File: src/rtl/ace_line_state_tracker.sv
// ACE per-line coherence state tracker (I/UC/UD/SC/SD), one local op or snoop in flight.
// Defining ACE_TRK_FLUSH_EN adds a flush walker (flush_req_i / flush_busy_o).
module ace_line_state_tracker #(
   parameter int ADDR_W     = 32,
   parameter int LINE_BYTES = 64,
   parameter int NUM_LINES  = 8
) (
   input  logic                         clk,
   input  logic                         rst_n,
`ifdef ACE_TRK_FLUSH_EN
   input  logic                         flush_req_i,
   output logic                         flush_busy_o,
`endif
   input  logic                         arvalid_i,
   output logic                         arready_o,
   input  logic [ADDR_W-1:0]            araddr_i,
   input  logic                         awvalid_i,
   output logic                         awready_o,
   input  logic [ADDR_W-1:0]            awaddr_i,
   input  logic                         acvalid_i,
   output logic                         acready_o,
   input  logic [ADDR_W-1:0]            acaddr_i,
   input  logic [3:0]                   acsnoop_i,
   output logic                         crvalid_o,
   input  logic                         crready_i,
   output logic [4:0]                   crresp_o,
   output logic                         read_main_mem_o,
   output logic                         read_cache_o,
   output logic                         write_main_mem_o,
   output logic                         write_cache_o,
   output logic [$clog2(NUM_LINES)-1:0] act_idx_o,
   output logic [3*NUM_LINES-1:0]       line_state_o
);
   localparam int OFFS  = $clog2(LINE_BYTES);
   localparam int IDX_W = $clog2(NUM_LINES);

   localparam logic [2:0] LS_I  = 3'd0;
   localparam logic [2:0] LS_UC = 3'd1;
   localparam logic [2:0] LS_UD = 3'd2;
   localparam logic [2:0] LS_SC = 3'd3;
   localparam logic [2:0] LS_SD = 3'd4;

   typedef enum logic [1:0] {
      ST_IDLE  = 2'd0,
      ST_EXEC  = 2'd1,
`ifdef ACE_TRK_FLUSH_EN
      ST_RESP  = 2'd2,
      ST_FLUSH = 2'd3
`else
      ST_RESP  = 2'd2
`endif
   } state_e;

   state_e           state_q, state_d;
   logic [2:0]       lines_q [NUM_LINES];
   logic             upd_en_s;
   logic [IDX_W-1:0] upd_idx_s;
   logic [2:0]       upd_val_s;
   logic             rd_mm_q, rd_mm_d, rd_c_q, rd_c_d, wr_mm_q, wr_mm_d, wr_c_q, wr_c_d;
   logic [IDX_W-1:0] act_idx_q, act_idx_d;
   logic             crvalid_q, crvalid_d;
   logic [4:0]       crresp_q, crresp_d;
   logic             acready_s, awready_s, arready_s;
   logic [IDX_W-1:0] ac_idx_s, aw_idx_s, ar_idx_s;
   logic [2:0]       ac_cur_s, aw_cur_s, ar_cur_s;
   logic             unused_addr_s;
`ifdef ACE_TRK_FLUSH_EN
   localparam logic [IDX_W:0] FLUSH_END = (IDX_W+1)'(NUM_LINES);
   logic [IDX_W:0]   flush_cnt_q, flush_cnt_d;
   logic [IDX_W-1:0] flush_idx_s;
   assign flush_idx_s  = flush_cnt_q[IDX_W-1:0];
   assign flush_busy_o = (state_q == ST_FLUSH);
`endif

   function automatic logic is_dirty(input logic [2:0] st);
      return (st == LS_UD) || (st == LS_SD);
   endfunction

   function automatic logic is_unique(input logic [2:0] st);
      return (st == LS_UC) || (st == LS_UD);
   endfunction

   // Untagged lines: only the index field of each address selects a line.
   assign ac_idx_s      = acaddr_i[OFFS +: IDX_W];
   assign aw_idx_s      = awaddr_i[OFFS +: IDX_W];
   assign ar_idx_s      = araddr_i[OFFS +: IDX_W];
   assign ac_cur_s      = lines_q[ac_idx_s];
   assign aw_cur_s      = lines_q[aw_idx_s];
   assign ar_cur_s      = lines_q[ar_idx_s];
   assign unused_addr_s = ^{araddr_i, awaddr_i, acaddr_i};

   // Next-state, line update and response decode
   always_comb begin
      state_d   = state_q;
      upd_en_s  = 1'b0;
      upd_idx_s = {IDX_W{1'b0}};
      upd_val_s = LS_I;
      rd_mm_d   = 1'b0;
      rd_c_d    = 1'b0;
      wr_mm_d   = 1'b0;
      wr_c_d    = 1'b0;
      act_idx_d = act_idx_q;
      crvalid_d = crvalid_q;
      crresp_d  = crresp_q;
      acready_s = 1'b0;
      awready_s = 1'b0;
      arready_s = 1'b0;
`ifdef ACE_TRK_FLUSH_EN
      flush_cnt_d = flush_cnt_q;
`endif
      case (state_q)
         ST_IDLE: begin
            acready_s = rst_n;
            awready_s = rst_n && !acvalid_i;
            arready_s = rst_n && !acvalid_i && !awvalid_i;
            if (acvalid_i) begin
               state_d   = ST_EXEC;
               act_idx_d = ac_idx_s;
               upd_idx_s = ac_idx_s;
               crvalid_d = 1'b1;
               case (acsnoop_i)
                  4'b0000: crresp_d = (ac_cur_s == LS_I) ? 5'b00000 : 5'b00001;
                  4'b0001: begin
                     upd_en_s  = is_unique(ac_cur_s);
                     upd_val_s = (ac_cur_s == LS_UD) ? LS_SD : LS_SC;
                     crresp_d  = (ac_cur_s == LS_I) ? 5'b00000 : {is_unique(ac_cur_s), 4'b1001};
                  end
                  4'b0111: begin
                     upd_en_s = 1'b1;
                     crresp_d = (ac_cur_s == LS_I) ? 5'b00000
                              : {is_unique(ac_cur_s), 1'b0, is_dirty(ac_cur_s), 2'b01};
                  end
                  4'b1001: begin
                     upd_en_s = 1'b1;
                     wr_mm_d  = is_dirty(ac_cur_s);
                     crresp_d = 5'b00000;
                  end
                  4'b1101: begin
                     upd_en_s = 1'b1;
                     crresp_d = 5'b00000;
                  end
                  default: crresp_d = 5'b00010;
               endcase
            end else if (awvalid_i) begin
               state_d   = ST_EXEC;
               act_idx_d = aw_idx_s;
               upd_en_s  = 1'b1;
               upd_idx_s = aw_idx_s;
               upd_val_s = LS_UD;
               wr_c_d    = 1'b1;
               rd_mm_d   = (aw_cur_s == LS_I);
            end else if (arvalid_i) begin
               state_d   = ST_EXEC;
               act_idx_d = ar_idx_s;
               upd_en_s  = (ar_cur_s == LS_I);
               upd_idx_s = ar_idx_s;
               upd_val_s = LS_UC;
               rd_mm_d   = (ar_cur_s == LS_I);
               rd_c_d    = (ar_cur_s != LS_I);
            end else begin
`ifdef ACE_TRK_FLUSH_EN
               // Line 0 is retired on the accepting edge so the walk spans NUM_LINES cycles.
               if (flush_req_i) begin
                  state_d     = ST_FLUSH;
                  act_idx_d   = {IDX_W{1'b0}};
                  upd_en_s    = 1'b1;
                  wr_mm_d     = is_dirty(lines_q[0]);
                  flush_cnt_d = (IDX_W+1)'(1);
               end else begin
                  state_d = ST_IDLE;
               end
`else
               state_d = ST_IDLE;
`endif
            end
         end
         ST_EXEC: begin
            if (crvalid_q && crready_i) begin
               crvalid_d = 1'b0;
               crresp_d  = 5'b00000;
               state_d   = ST_IDLE;
            end else if (crvalid_q) begin
               state_d = ST_RESP;
            end else begin
               state_d = ST_IDLE;
            end
         end
         ST_RESP: begin
            if (crready_i) begin
               crvalid_d = 1'b0;
               crresp_d  = 5'b00000;
               state_d   = ST_IDLE;
            end else begin
               state_d = ST_RESP;
            end
         end
`ifdef ACE_TRK_FLUSH_EN
         ST_FLUSH: begin
            if (flush_cnt_q == FLUSH_END) begin
               state_d = ST_IDLE;
            end else begin
               act_idx_d   = flush_idx_s;
               upd_en_s    = 1'b1;
               upd_idx_s   = flush_idx_s;
               wr_mm_d     = is_dirty(lines_q[flush_idx_s]);
               flush_cnt_d = flush_cnt_q + (IDX_W+1)'(1);
            end
         end
`endif
         default: state_d = ST_IDLE;
      endcase
   end

   // FSM and registered output state
   always_ff @(posedge clk or negedge rst_n) begin
      if (!rst_n) begin
         state_q   <= ST_IDLE;
         rd_mm_q   <= 1'b0;
         rd_c_q    <= 1'b0;
         wr_mm_q   <= 1'b0;
         wr_c_q    <= 1'b0;
         act_idx_q <= {IDX_W{1'b0}};
         crvalid_q <= 1'b0;
         crresp_q  <= 5'b00000;
`ifdef ACE_TRK_FLUSH_EN
         flush_cnt_q <= {(IDX_W+1){1'b0}};
`endif
      end else begin
         state_q   <= state_d;
         rd_mm_q   <= rd_mm_d;
         rd_c_q    <= rd_c_d;
         wr_mm_q   <= wr_mm_d;
         wr_c_q    <= wr_c_d;
         act_idx_q <= act_idx_d;
         crvalid_q <= crvalid_d;
         crresp_q  <= crresp_d;
`ifdef ACE_TRK_FLUSH_EN
         flush_cnt_q <= flush_cnt_d;
`endif
      end
   end

   // Coherence state array, single write port
   always_ff @(posedge clk or negedge rst_n) begin
      if (!rst_n) begin
         for (int i = 0; i < NUM_LINES; i++) lines_q[i] <= LS_I;
      end else if (upd_en_s) begin
         lines_q[upd_idx_s] <= upd_val_s;
      end
   end

   for (genvar g = 0; g < NUM_LINES; g++) begin : g_pack
      assign line_state_o[3*g +: 3] = lines_q[g];
   end

   assign acready_o        = acready_s;
   assign awready_o        = awready_s;
   assign arready_o        = arready_s;
   assign crvalid_o        = crvalid_q;
   assign crresp_o         = crresp_q;
   assign read_main_mem_o  = rd_mm_q;
   assign read_cache_o     = rd_c_q;
   assign write_main_mem_o = wr_mm_q;
   assign write_cache_o    = wr_c_q;
   assign act_idx_o        = act_idx_q;
endmodule

File: config.mk
export PLATFORM = asap7
export DESIGN_NAME = ace_line_state_tracker
export DESIGN_NICKNAME = d
export VERILOG_FILES = /design/src/rtl/ace_line_state_tracker.sv
export SDC_FILE = /design/constraint.sdc
export NUM_CORES = 1
export LEC_CHECK = 0
export BUFFER_PORTS_ARGS = -buffer_cell BUFx4_ASAP7_75t_R
export CAP_MARGIN = 30
export CELL_PAD_IN_SITES_DETAIL_PLACEMENT = 1
export CELL_PAD_IN_SITES_GLOBAL_PLACEMENT = 1
export CORE_ASPECT_RATIO = 0.75
export CORE_UTILIZATION = 37
export CORNER = TC
export DETAILED_ROUTE_END_ITERATION = 10
export GPL_ROUTABILITY_DRIVEN = 0
export GPL_TIMING_DRIVEN = 0
export PLACE_DENSITY_LB_ADDON = 0.1
export SYNTH_ARGS = -nofsm -noshare
export SYNTH_HDL_FRONTEND = slang
export SYNTH_SLANG_ARGS = --single-unit
File: constraint.sdc
# times in ps, capacitances in fF
create_clock -name clk -period 383 [get_ports clk]
set_clock_uncertainty 15 [all_clocks]
set_input_delay 19.15 -clock clk [delete_from_list [all_inputs] [get_ports clk]]
set_output_delay 19.15 -clock clk [all_outputs]
set_load 1 [all_outputs]
==> metrics.csv, run 1 <==
metric;value;unit
status;finished clean;
Tcrit/Tclk final;97.8;%
dpl hpwl;845;um
Cell Int Power;0.000418;W
Arr. time, crit path;397;ps
clock root buffer master;BUFx4;
CTS buffer count;5;
Worst Path Required;405;ps
Synth Register Bits;39;
crit path buf inv count;1;
GRT Total Usage;8.62;%
Core Area;109;um^2
CTS tree;built;
filler cell count;777;
Iter 0 DRT Violations;81;
Finished Core Util;48.3;%
post-route ant nets;0;
Avg WL per Cell;2.19;um
switching portion of total power;39.3;%
startpoint types;flop;
Reg2Reg Depth;9;
fin area;52.5;um^2
DP Area;50.7;um^2
Sink Count;39;
critical path capture point type;flop;
share of layout cells above drive strength 1;37.2;%
Reg power frac;32.0;%
Max Fclk;2.67;GHz
Comb power frac;58.7;%
Post-Syn Area;41.6;um^2
post-synth top area cell;DFFASRHQNx1;
Clock Latency Late Sink;57;ps
critical path, cell by cell;NAND2x1 > OA21x2 > AOI211x1 > OR4x1 > AO211x2 > AO211x2 > BUFx12f > OR3x1 > OAI21x1;
most common library cells after synthesis;INVx1 (53), DFFASRHQNx1 (39), OA21x2 (28);
DP Worst Slack;-4.23;ps
Sw Pwr;0.000271;W
hold_ws;3.03;ps
Ys Warns;1;
hold_sp;acaddr_i[7];
Synth top area share;35.5;%
Post-Synthesis Cells;323;
setup tns final;0;ps
grt ovf;0;
most frequent cell after synthesis;INVx1;
RR Startpoint;line_state_o[16];
DRC Markers;0;
clk slew on worst S/H paths;22;ps
post-synthesis sequential area ratio;35.5;%
final worst setup slack;8.35;ps
Yosys cell types;34;
Tmin final;375;ps
final wirelength;1100;um
most frequent CP cell;AO211x2;
final setup fails;0;
die height;11.2;um
die area;159;um^2
Max-slew headroom;46.3;%
r2r setup slk;8;ps
H-tree Lvls;2;
Rows;33;
fin nets;542;
die width;14.2;um
largest net degree at the start of global routing;40;
Top delay family on crit path;compound AO/OA/AOI/OAI gates;
Buffers on Ports;54;
Leak;40.5;nW
critical-path maximum fanout;10;
ant diodes;0;
DR vias/cell;6.95;
Crit-path slowest cell;DFFASRHQNx1;
Synth Flop Type;DFFASRHQNx1;
number of global-route vias before repair;3202;
R2R Path End;line_state_o[2];
Slew Limit Fails;0;
Hold Path Stages;4;
clock buffer depth;2;
pin slew with the least headroom to its limit;172;ps
routed vias;3481;
Worst Hold End;act_idx_o[1];
synth top area cells;DFFASRHQNx1 (36%), OA21x2 (6.9%), INVx1 (5.6%), AO21x1 (4.4%), NAND2x1 (4.4%);
Peak VDD IR;2.39;mV
final hold vios;0;
multi-input logic area;22.1;um^2
max_cap viols;0;
ys async rst share;100;%
Starting Density;38.3;%
io pins;146;
Area Growth Syn to Fin;26.1;%
Avg Inst Size Synth;0.129;um^2
clock network fraction of total power;9.3;%
Initial DRT Pass Iterations;3;
slowest stage delay, CP;76;ps
power density over the cells;13100;mW/mm^2
Hold WC Path Type;input pin to flop;
Reg area;14.8;um^2
first-pass GRT wire length;1690;um
CP Class;flop to flop;
[state kept, by name, summed over array words and instances, names as in the netlist]
| name | flops |
|---|---|
| line_state_o | 24 |
| crresp_o | 5 |
| act_idx_o | 3 |
| state_q | 2 |
| crvalid_o | 1 |
| read_cache_o | 1 |
| read_main_mem_o | 1 |
| write_cache_o | 1 |
| write_main_mem_o | 1 |
[power groups by stage]
| stage | sequential, W | clock, W | combinational, W |
|---|---|---|---|
| after floorplan | 0.000218 | 0 | 0.000271 |
| after global placement | 0.000224 | 0 | 0.000391 |
| after detailed placement | 0.000226 | 0 | 0.000392 |
| after CTS | 0.000222 | 0.0000657 | 0.000399 |
| after global routing | 0.000224 | 0.0000693 | 0.000425 |
| final | 0.000220 | 0.0000638 | 0.000404 |
[stage by stage]
stage                     instances  total power [W]
after global routing            501         0.000718
after global placement          481         0.000615
after CTS                       497         0.000687
after floorplan                 361         0.000489
final                           501         0.000689
after detailed placement        481         0.000618
[what timing repair did]
item,4_1_cts,5_1_grt
endpoints found under the hold margin,45,0
pin swaps,0,2
setup buffers,1,4
resized for setup,0,1
hold buffers,9,0
endpoints found under the setup margin,7,20
[layout make-up]
| type | count | share of cell area, % |
|---|---|---|
| repair buffers | 68 | 12.7 |
| flip-flops and latches | 39 | 28.2 |
| plain buffers | 18 | 4.58 |
| well taps | 66 | 3.67 |
| tie cells | 39 | 3.25 |
| inverters | 53 | 4.42 |
| clock buffers | 6 | 1.11 |
| multi-input cells | 212 | 42.1 |
[placed cells by master (no fill, tap or decap), drive strengths merged, types with 2 or more instances in the layout]
| cell | n |
|---|---|
| BUF | 92 |
| INV | 53 |
| DFFASRHQN | 39 |
| TIEHI | 39 |
| OA21 | 28 |
| NAND2 | 21 |
| AO21 | 21 |
| NOR2 | 20 |
| OR3 | 18 |
| OAI21 | 14 |
| AND3 | 13 |
| AND2 | 13 |
| OR4 | 12 |
| AOI21 | 11 |
| OA211 | 9 |
| AND4 | 7 |
| OR2 | 6 |
| AOI211 | 4 |
| AO211 | 4 |
| AND5 | 2 |
| AO22 | 2 |
| OAI22 | 2 |
[per-layer routing]
| layer | wire, um | track usage [%] | vias to the layer above |
|---|---|---|---|
| M5 | 33 | 2.05 | 0 |
| M4 | 96 | 2.54 | 41 |
| M2 | 488 | 22.0 | 1950 |
| M1 | - | - | 1284 |
| M3 | 481 | 15.7 | 206 |
| M7 | 0 | 0 | - |
| M6 | 0 | 0 | 0 |
[worst register-to-register path: cells and delay by family, from the launching register on]
family	cells	stage delay, ps
compound gates	5	131
simple gates	3	105
buf+inv	1	30
flops	1	76
[worst max path at each step]
stage / startpoint / endpoint / slack [ps] / cells past startpoint
5_1_grt: line_state_o[16] / line_state_o[2] / -0.3 / 9
3_5_place_dp: line_state_o[23] / line_state_o[20] / -4 / 8
2_1_floorplan: line_state_o[16] / line_state_o[11] / 27 / 9
3_3_place_gp: line_state_o[23] / line_state_o[20] / -8 / 8
6_report: line_state_o[16] / line_state_o[2] / 8 / 9
4_1_cts: line_state_o[16] / line_state_o[2] / 0.5 / 9
[cells by family (layout without fill, tap and decap cells)]
group / count (synthesis) / count (layout) / share of synthesized area, %
compound gates: 99 / 99 / 27.4
xor+xnor: 1 / 1 / 0.385
buf+inv: 71 / 145 / 11.3
flops: 39 / 39 / 35.5
other cells: 1 / 39 / 0.105
simple gates: 112 / 112 / 25.2
Power figures use the tool's default switching activity.
==> run 2, diff against run 1 <==
--- a/config.mk
+++ b/config.mk
@@ -15,7 +15,7 @@
 export DETAILED_ROUTE_END_ITERATION = 10
 export GPL_ROUTABILITY_DRIVEN = 0
 export GPL_TIMING_DRIVEN = 0
-export PLACE_DENSITY_LB_ADDON = 0.1
+export PLACE_DENSITY = 0.85
 export SYNTH_ARGS = -nofsm -noshare
 export SYNTH_HDL_FRONTEND = slang
 export SYNTH_SLANG_ARGS = --single-unit
==> constraint.sdc (replaced) <==
# times in ps, capacitances in fF
create_clock -name clk -period 383 [get_ports clk]
set_clock_uncertainty 15 [all_clocks]
set_input_delay 57.45 -clock clk [delete_from_list [all_inputs] [get_ports clk]]
set_output_delay 57.45 -clock clk [all_outputs]
set_load 1 [all_outputs]
==> run 2 against run 1 <==
Combinational power hardly changed. Hold slack got worse by 0.66 ps. Routed wire length down 5.6%. Clock-buffer cell count up 1. Cell area down 0.39%. Critical path depth is the same. Sequential power about the same. Largest cell class unchanged.
==> metrics.csv, run 2 (synthesized netlist as in run 1, its figures left out) <==
metric;value;unit;change
hold_ws;2.36;ps;was 3.03 ps
Clock Latency Late Sink;58;ps;was 57 ps
Initial DRT Pass Iterations;4;;was 3
DR vias/cell;6.79;;was 6.95
CTS tree;built;;unchanged
DRC Markers;0;;unchanged
Starting Density;38.3;%;unchanged
critical-path maximum fanout;10;;unchanged
Leak;40.4;nW;was 40.5 nW
Iter 0 DRT Violations;55;;was 81
status;finished clean;;unchanged
startpoint types;flop;;unchanged
max_cap viols;0;;unchanged
dpl hpwl;837;um;was 845 um
commonest non-fill, non-tap cell in the layout;BUFx4;;unchanged
grt ovf;0;;unchanged
Finished Core Util;48.1;%;was 48.3%
Hold Path Stages;2;;was 4
Slew Limit Fails;0;;unchanged
pin slew with the least headroom to its limit;107;ps;was 172 ps
unrepaired setup endpoints after global routing;false;;
Tmin final;374;ps;was 375 ps
Peak VDD IR;2.41;mV;was 2.39 mV
final hold vios;0;;unchanged
filler cell count;751;;was 777
Reg2Reg Depth;9;;unchanged
CTS buffer count;5;;unchanged
io pins;146;;unchanged
final setup fails;0;;unchanged
largest net degree at the start of global routing;41;;was 40
post-route ant nets;0;;unchanged
GRT Total Usage;8.25;%;was 8.62%
dpl cells;481;;unchanged
clk slew on worst S/H paths;25;ps;was 22 ps
Hold WC Path Type;input pin to flop;;unchanged
die width;14.2;um;unchanged
die area;159;um^2;unchanged
power density over the cells;13600;mW/mm^2;was 13,100 mW/mm^2
first-pass GRT wire length;1640;um;was 1690 um
CP Class;flop to flop;;unchanged
Tcrit/Tclk final;97.5;%;was 97.8%
Core Area;109;um^2;unchanged
Max-slew headroom;66.5;%;was 46.3%
clock root buffer master;BUFx4;;unchanged
fin nets;534;;was 542
max reg flops;24;;unchanged
most frequent cells in the layout;BUFx4 (59), INVx1 (53), DFFASRHQNx1 (39), TIEHIx1 (39), OA21x2 (28);;unchanged
Arr. time, crit path;399;ps;was 397 ps
Worst Path Required;408;ps;was 405 ps
Sink Count;39;;unchanged
clock buffer depth;2;;unchanged
Area Growth Syn to Fin;25.6;%;was 26.1%
number of global-route vias before repair;3232;;was 3,202
Avg WL per Cell;2.10;um;was 2.19 um
multi-input logic area;22.1;um^2;unchanged
routed vias;3363;;was 3,481
ant diodes;0;;unchanged
final wirelength;1040;um;was 1100 um
Max Fclk;2.68;GHz;was 2.67 GHz
Reg area;14.8;um^2;unchanged
H-tree Lvls;2;;unchanged
die height;11.2;um;unchanged
critical path capture point type;flop;;unchanged
Buffers on Ports;54;;unchanged
Final Instance Count excl. Fillers;495;;was 501
Rows;33;;unchanged
share of layout cells above drive strength 1;36.4;%;was 37.2%
-- run 2: worst max-delay path, stage by stage, from the launching register on --
cell,delay [ps]
DFFASRHQNx1,76
NAND2x1,21
OA21x2,25
AOI211x1,28
OR4x1,48
AO211x2,29
AO211x2,39
BUFx12f,28
OR3x1,33
OAI21x1,9
-- run 2: timing repair --
action,CTS,global route
setup buffers,0,5
endpoints found under the hold margin,0,1
setup endpoints to repair,0,18
hold buffers,0,1
gates resized for setup,0,1
-- run 2: final timing paths --
path / startpoint / endpoint / slack, ps
worst max register to register: line_state_o[22] / line_state_o[8] / 9
worst max-delay path: line_state_o[22] / line_state_o[8] / 9
min in group asynchronous: rst_n / line_state_o[6] / 15
max in group asynchronous: rst_n / act_idx_o[0] / 307
worst min register to register: act_idx_o[2] / act_idx_o[2] / 41
worst min-delay path: crready_i / state_q[1] / 2
-- run 2: stage by stage --
stage          total power (W)  setup TNS (ps)  instance area (um^2)  setup WS [ps]
2_1_floorplan         0.000489               0                  43.3           13.9
3_3_place_gp          0.000612           -44.0                  50.7          -5.87
3_5_place_dp          0.000619           -69.5                  50.7          -7.96
4_1_cts               0.000704               0                  51.7          0.218
5_1_grt               0.000741               0                  52.3          0.666
6_report              0.000709               0                  52.3           9.46
-- run 2: routing by layer --
layer / vias up / global-route usage (%) / wire length (um)
M1: 1270 / - / -
M2: 1847 / 18.8 / 391
M3: 209 / 16.3 / 500
M4: 37 / 3.18 / 115
M5: 0 / 1.97 / 31
M6: 0 / 0 / 0
M7: - / 0 / 0
-- run 2: where the power goes --
group          switching (W)  internal, W  leakage (nW)
logic               0.000190     0.000214          32.6
registers          0.0000426     0.000177          6.59
clock network      0.0000416    0.0000443          1.22
total               0.000274     0.000435          40.4
-- run 2: area by class of cell --
cell class | count | area share, %
Multi-Input combinational cell | 212 | 42.3
Clock buffer | 7 | 1.70
Inverter | 53 | 4.44
Tie cell | 39 | 3.26
Sequential cell | 39 | 28.3
Timing Repair Buffer | 60 | 11.6
Buffer | 18 | 4.60
Clock inverter | 1 | 0.139
Tap cell | 66 | 3.68
==> run 3, diff against run 2 <==
==> config.mk (replaced) <==
export PLATFORM = asap7
export DESIGN_NAME = ace_line_state_tracker
export DESIGN_NICKNAME = d
export VERILOG_FILES = /design/src/rtl/ace_line_state_tracker.sv
export SDC_FILE = /design/constraint.sdc
export NUM_CORES = 1
export LEC_CHECK = 0
export CAP_MARGIN = 30
export CELL_PAD_IN_SITES_DETAIL_PLACEMENT = 1
export CELL_PAD_IN_SITES_GLOBAL_PLACEMENT = 1
export CORE_ASPECT_RATIO = 0.75
export CORE_UTILIZATION = 47
export CORNER = TC
export DETAILED_ROUTE_END_ITERATION = 10
export DONT_BUFFER_PORTS = 1
export GPL_ROUTABILITY_DRIVEN = 0
export GPL_TIMING_DRIVEN = 0
export PLACE_DENSITY = 0.83
export SYNTH_ARGS = -nofsm -noshare
export SYNTH_HDL_FRONTEND = slang
export SYNTH_SLANG_ARGS = --single-unit
==> run 3 against run 2 <==
Worst setup slack lost 5.2 ps. Utilization up 7.0 points. Total power decreased by 12%. Sequential power about the same. Routed wire length decreased by 2.5%. Flip-flop and latch count is the same. Clock power decreased by 7.7%. Fmax decreased by 1.4%. Combinational power decreased by 20%.
==> metrics.csv, run 3 (synthesized netlist as in run 1, its figures left out) <==
metric;value;unit;change
critical path capture point type;flop;;unchanged
crit path buf inv count;1;;unchanged
cell depth of the worst setup path;9;;unchanged
startpoint types;flop;;unchanged
Arr. time, crit path;401;ps;was 399 ps
share of layout cells above drive strength 1;27.9;%;was 36.4%
final hold vios;0;;unchanged
hold_ws;2.54;ps;was 2.36 ps
max reg flops;24;;unchanged
Avg WL per Cell;2.33;um;was 2.10 um
r2r setup slk;4;ps;was 9 ps
critical-path maximum fanout;10;;unchanged
ant diodes;0;;unchanged
DRC Markers;0;;unchanged
RR Startpoint;line_state_o[22];;unchanged
die height;10.2;um;was 11.2 um
largest net degree at the start of global routing;40;;was 41
DP Area;45.0;um^2;was 50.7 um^2
first-pass GRT wire length;1560;um;was 1640 um
most frequent cells in the layout;INVx1 (52), DFFASRHQNx1 (39), TIEHIx1 (39);;was BUFx4 (59), INVx1 (53), DFFASRHQNx1 (39), TIEHIx1 (39), OA21x2 (28)
CP Class;flop to flop;;unchanged
Tmin final;379;ps;was 374 ps
Clock Latency Late Sink;57;ps;was 58 ps
Area Growth Syn to Fin;11.9;%;was 25.6%
commonest non-fill, non-tap cell in the layout;INVx1;;was BUFx4
max_cap viols;0;;unchanged
fin nets;482;;was 534
DR vias/cell;7.39;;was 6.79
filler cell count;636;;was 751
Max Fclk;2.64;GHz;was 2.68 GHz
dpl hpwl;783;um;was 837 um
Iter 0 DRT Violations;83;;was 55
power density over the cells;13300;mW/mm^2;was 13,600 mW/mm^2
Starting Density;49.2;%;was 38.3%
slowest stage delay, CP;76;ps;about the same
clock root buffer master;BUFx4;;unchanged
crit path from;line_state_o[22];;unchanged
Rows;29;;was 33
clock buffer depth;2;;unchanged
Leak;32.6;nW;was 40.4 nW
fin area;46.6;um^2;was 52.3 um^2
Max-slew headroom;48.3;%;was 66.5%
CTS tree;built;;unchanged
Buffers on Ports;0;;was 54
final worst setup slack;4.25;ps;was 9.46 ps
H-tree Lvls;2;;unchanged
R2R Path End;line_state_o[2];;was line_state_o[8]
die width;12.9;um;was 14.2 um
DP Worst Slack;-9.72;ps;was -7.96 ps
die area;131;um^2;was 159 um^2
Peak VDD IR;4.42;mV;was 2.41 mV
number of global-route vias before repair;2918;;was 3,232
post-route ant nets;0;;unchanged
routed vias;3214;;was 3,363
GRT Total Usage;9.55;%;was 8.25%
final wirelength;1010;um;was 1040 um
most frequent CP cell;AO211x2;;unchanged
grt ovf;0;;unchanged
Crit-path slowest cell;DFFASRHQNx1;;unchanged
io pins;146;;unchanged
setup tns final;0;ps;unchanged
Initial DRT Pass Iterations;3;;was 4
CTS buffer count;5;;unchanged
Core Area;84.6;um^2;was 109 um^2
Top delay family on crit path;compound AO/OA/AOI/OAI gates;;unchanged
Hold Path Stages;2;;unchanged
pin slew with the least headroom to its limit;165;ps;was 107 ps
critical path, cell by cell;NAND2x1 > OA21x2 > AOI211x1 > OR4x1 > AO211x2 > AO211x2 > BUFx12f > OR3x1 > OAI21x1;;unchanged
clk slew on worst S/H paths;24;ps;was 25 ps
Slew Limit Fails;0;;unchanged
status;finished clean;;unchanged
Worst Path Required;405;ps;was 408 ps
Reg2Reg Depth;9;;unchanged
end of the critical path;line_state_o[2];;was line_state_o[8]
Tcrit/Tclk final;98.9;%;was 97.5%
Hold WC Path Type;input pin to flop;;unchanged
Sink Count;39;;unchanged
final setup fails;0;;unchanged
[run 3: how the worst min path moves through the flow]
stage                  from                to  slack [ps]
2_1_floorplan         rst_n      act_idx_o[0]          21
3_3_place_gp          rst_n   line_state_o[8]          22
3_5_place_dp          rst_n   line_state_o[8]          22
4_1_cts        acsnoop_i[2]  write_main_mem_o           3
5_1_grt        acsnoop_i[2]  write_main_mem_o           3
6_report       acsnoop_i[2]  write_main_mem_o           3
[run 3: through the flow]
| stage | total power, W | std cells | util, % |
|---|---|---|---|
| after floorplan | 0.000489 | 361 | - |
| after global routing | 0.000646 | 435 | 55.1 |
| after global placement | 0.000528 | 419 | 53.2 |
| after CTS | 0.000616 | 431 | 54.6 |
| final | 0.000622 | 435 | 55.1 |
| after detailed placement | 0.000533 | 419 | 53.2 |
[run 3: power breakdown]
group / switching (W) / total [W] / internal (W)
clock: 0.0000396 / 0.0000792 / 0.0000396
combinational: 0.000176 / 0.000321 / 0.000145
sequential: 0.0000439 / 0.000221 / 0.000177
[run 3: timing repair]
action | in CTS | in global routing
hold endpoints to repair | 41 | 0
gates resized for setup | 0 | 2
hold buffers | 3 | 0
setup buffers | 1 | 4
setup endpoints to repair | 8 | 20
[run 3: worst register-to-register path, delay by kind of cell, from the launching register on]
| family | cells | stage delay, ps |
|---|---|---|
| AO/OA/AOI/OAI | 5 | 133 |
| AND/OR/NAND/NOR | 3 | 106 |
| flip-flops | 1 | 76 |
| buffers and inverters | 1 | 30 |
[run 3: layer usage]
layer / wire length (um) / up-vias / GRT usage (%)
M7: 0 / - / 0
M6: 0 / 0 / 0
M5: 48 / 2 / 2.55
M4: 135 / 44 / 3.35
M3: 439 / 229 / 17.8
M2: 388 / 1773 / 23.0
M1: - / 1166 / -
[run 3: layout make-up]
cell class	count	area [um^2]	share of cell area, %
tie cells	39	1.71	3.66
inverters	53	2.33	5.01
multi-input cells	212	22.1	47.4
flip-flops and latches	39	14.8	31.7
well taps	58	1.69	3.63
plain buffers	18	2.41	5.16
repair buffers	8	0.714	1.53
clock buffers	8	0.860	1.85
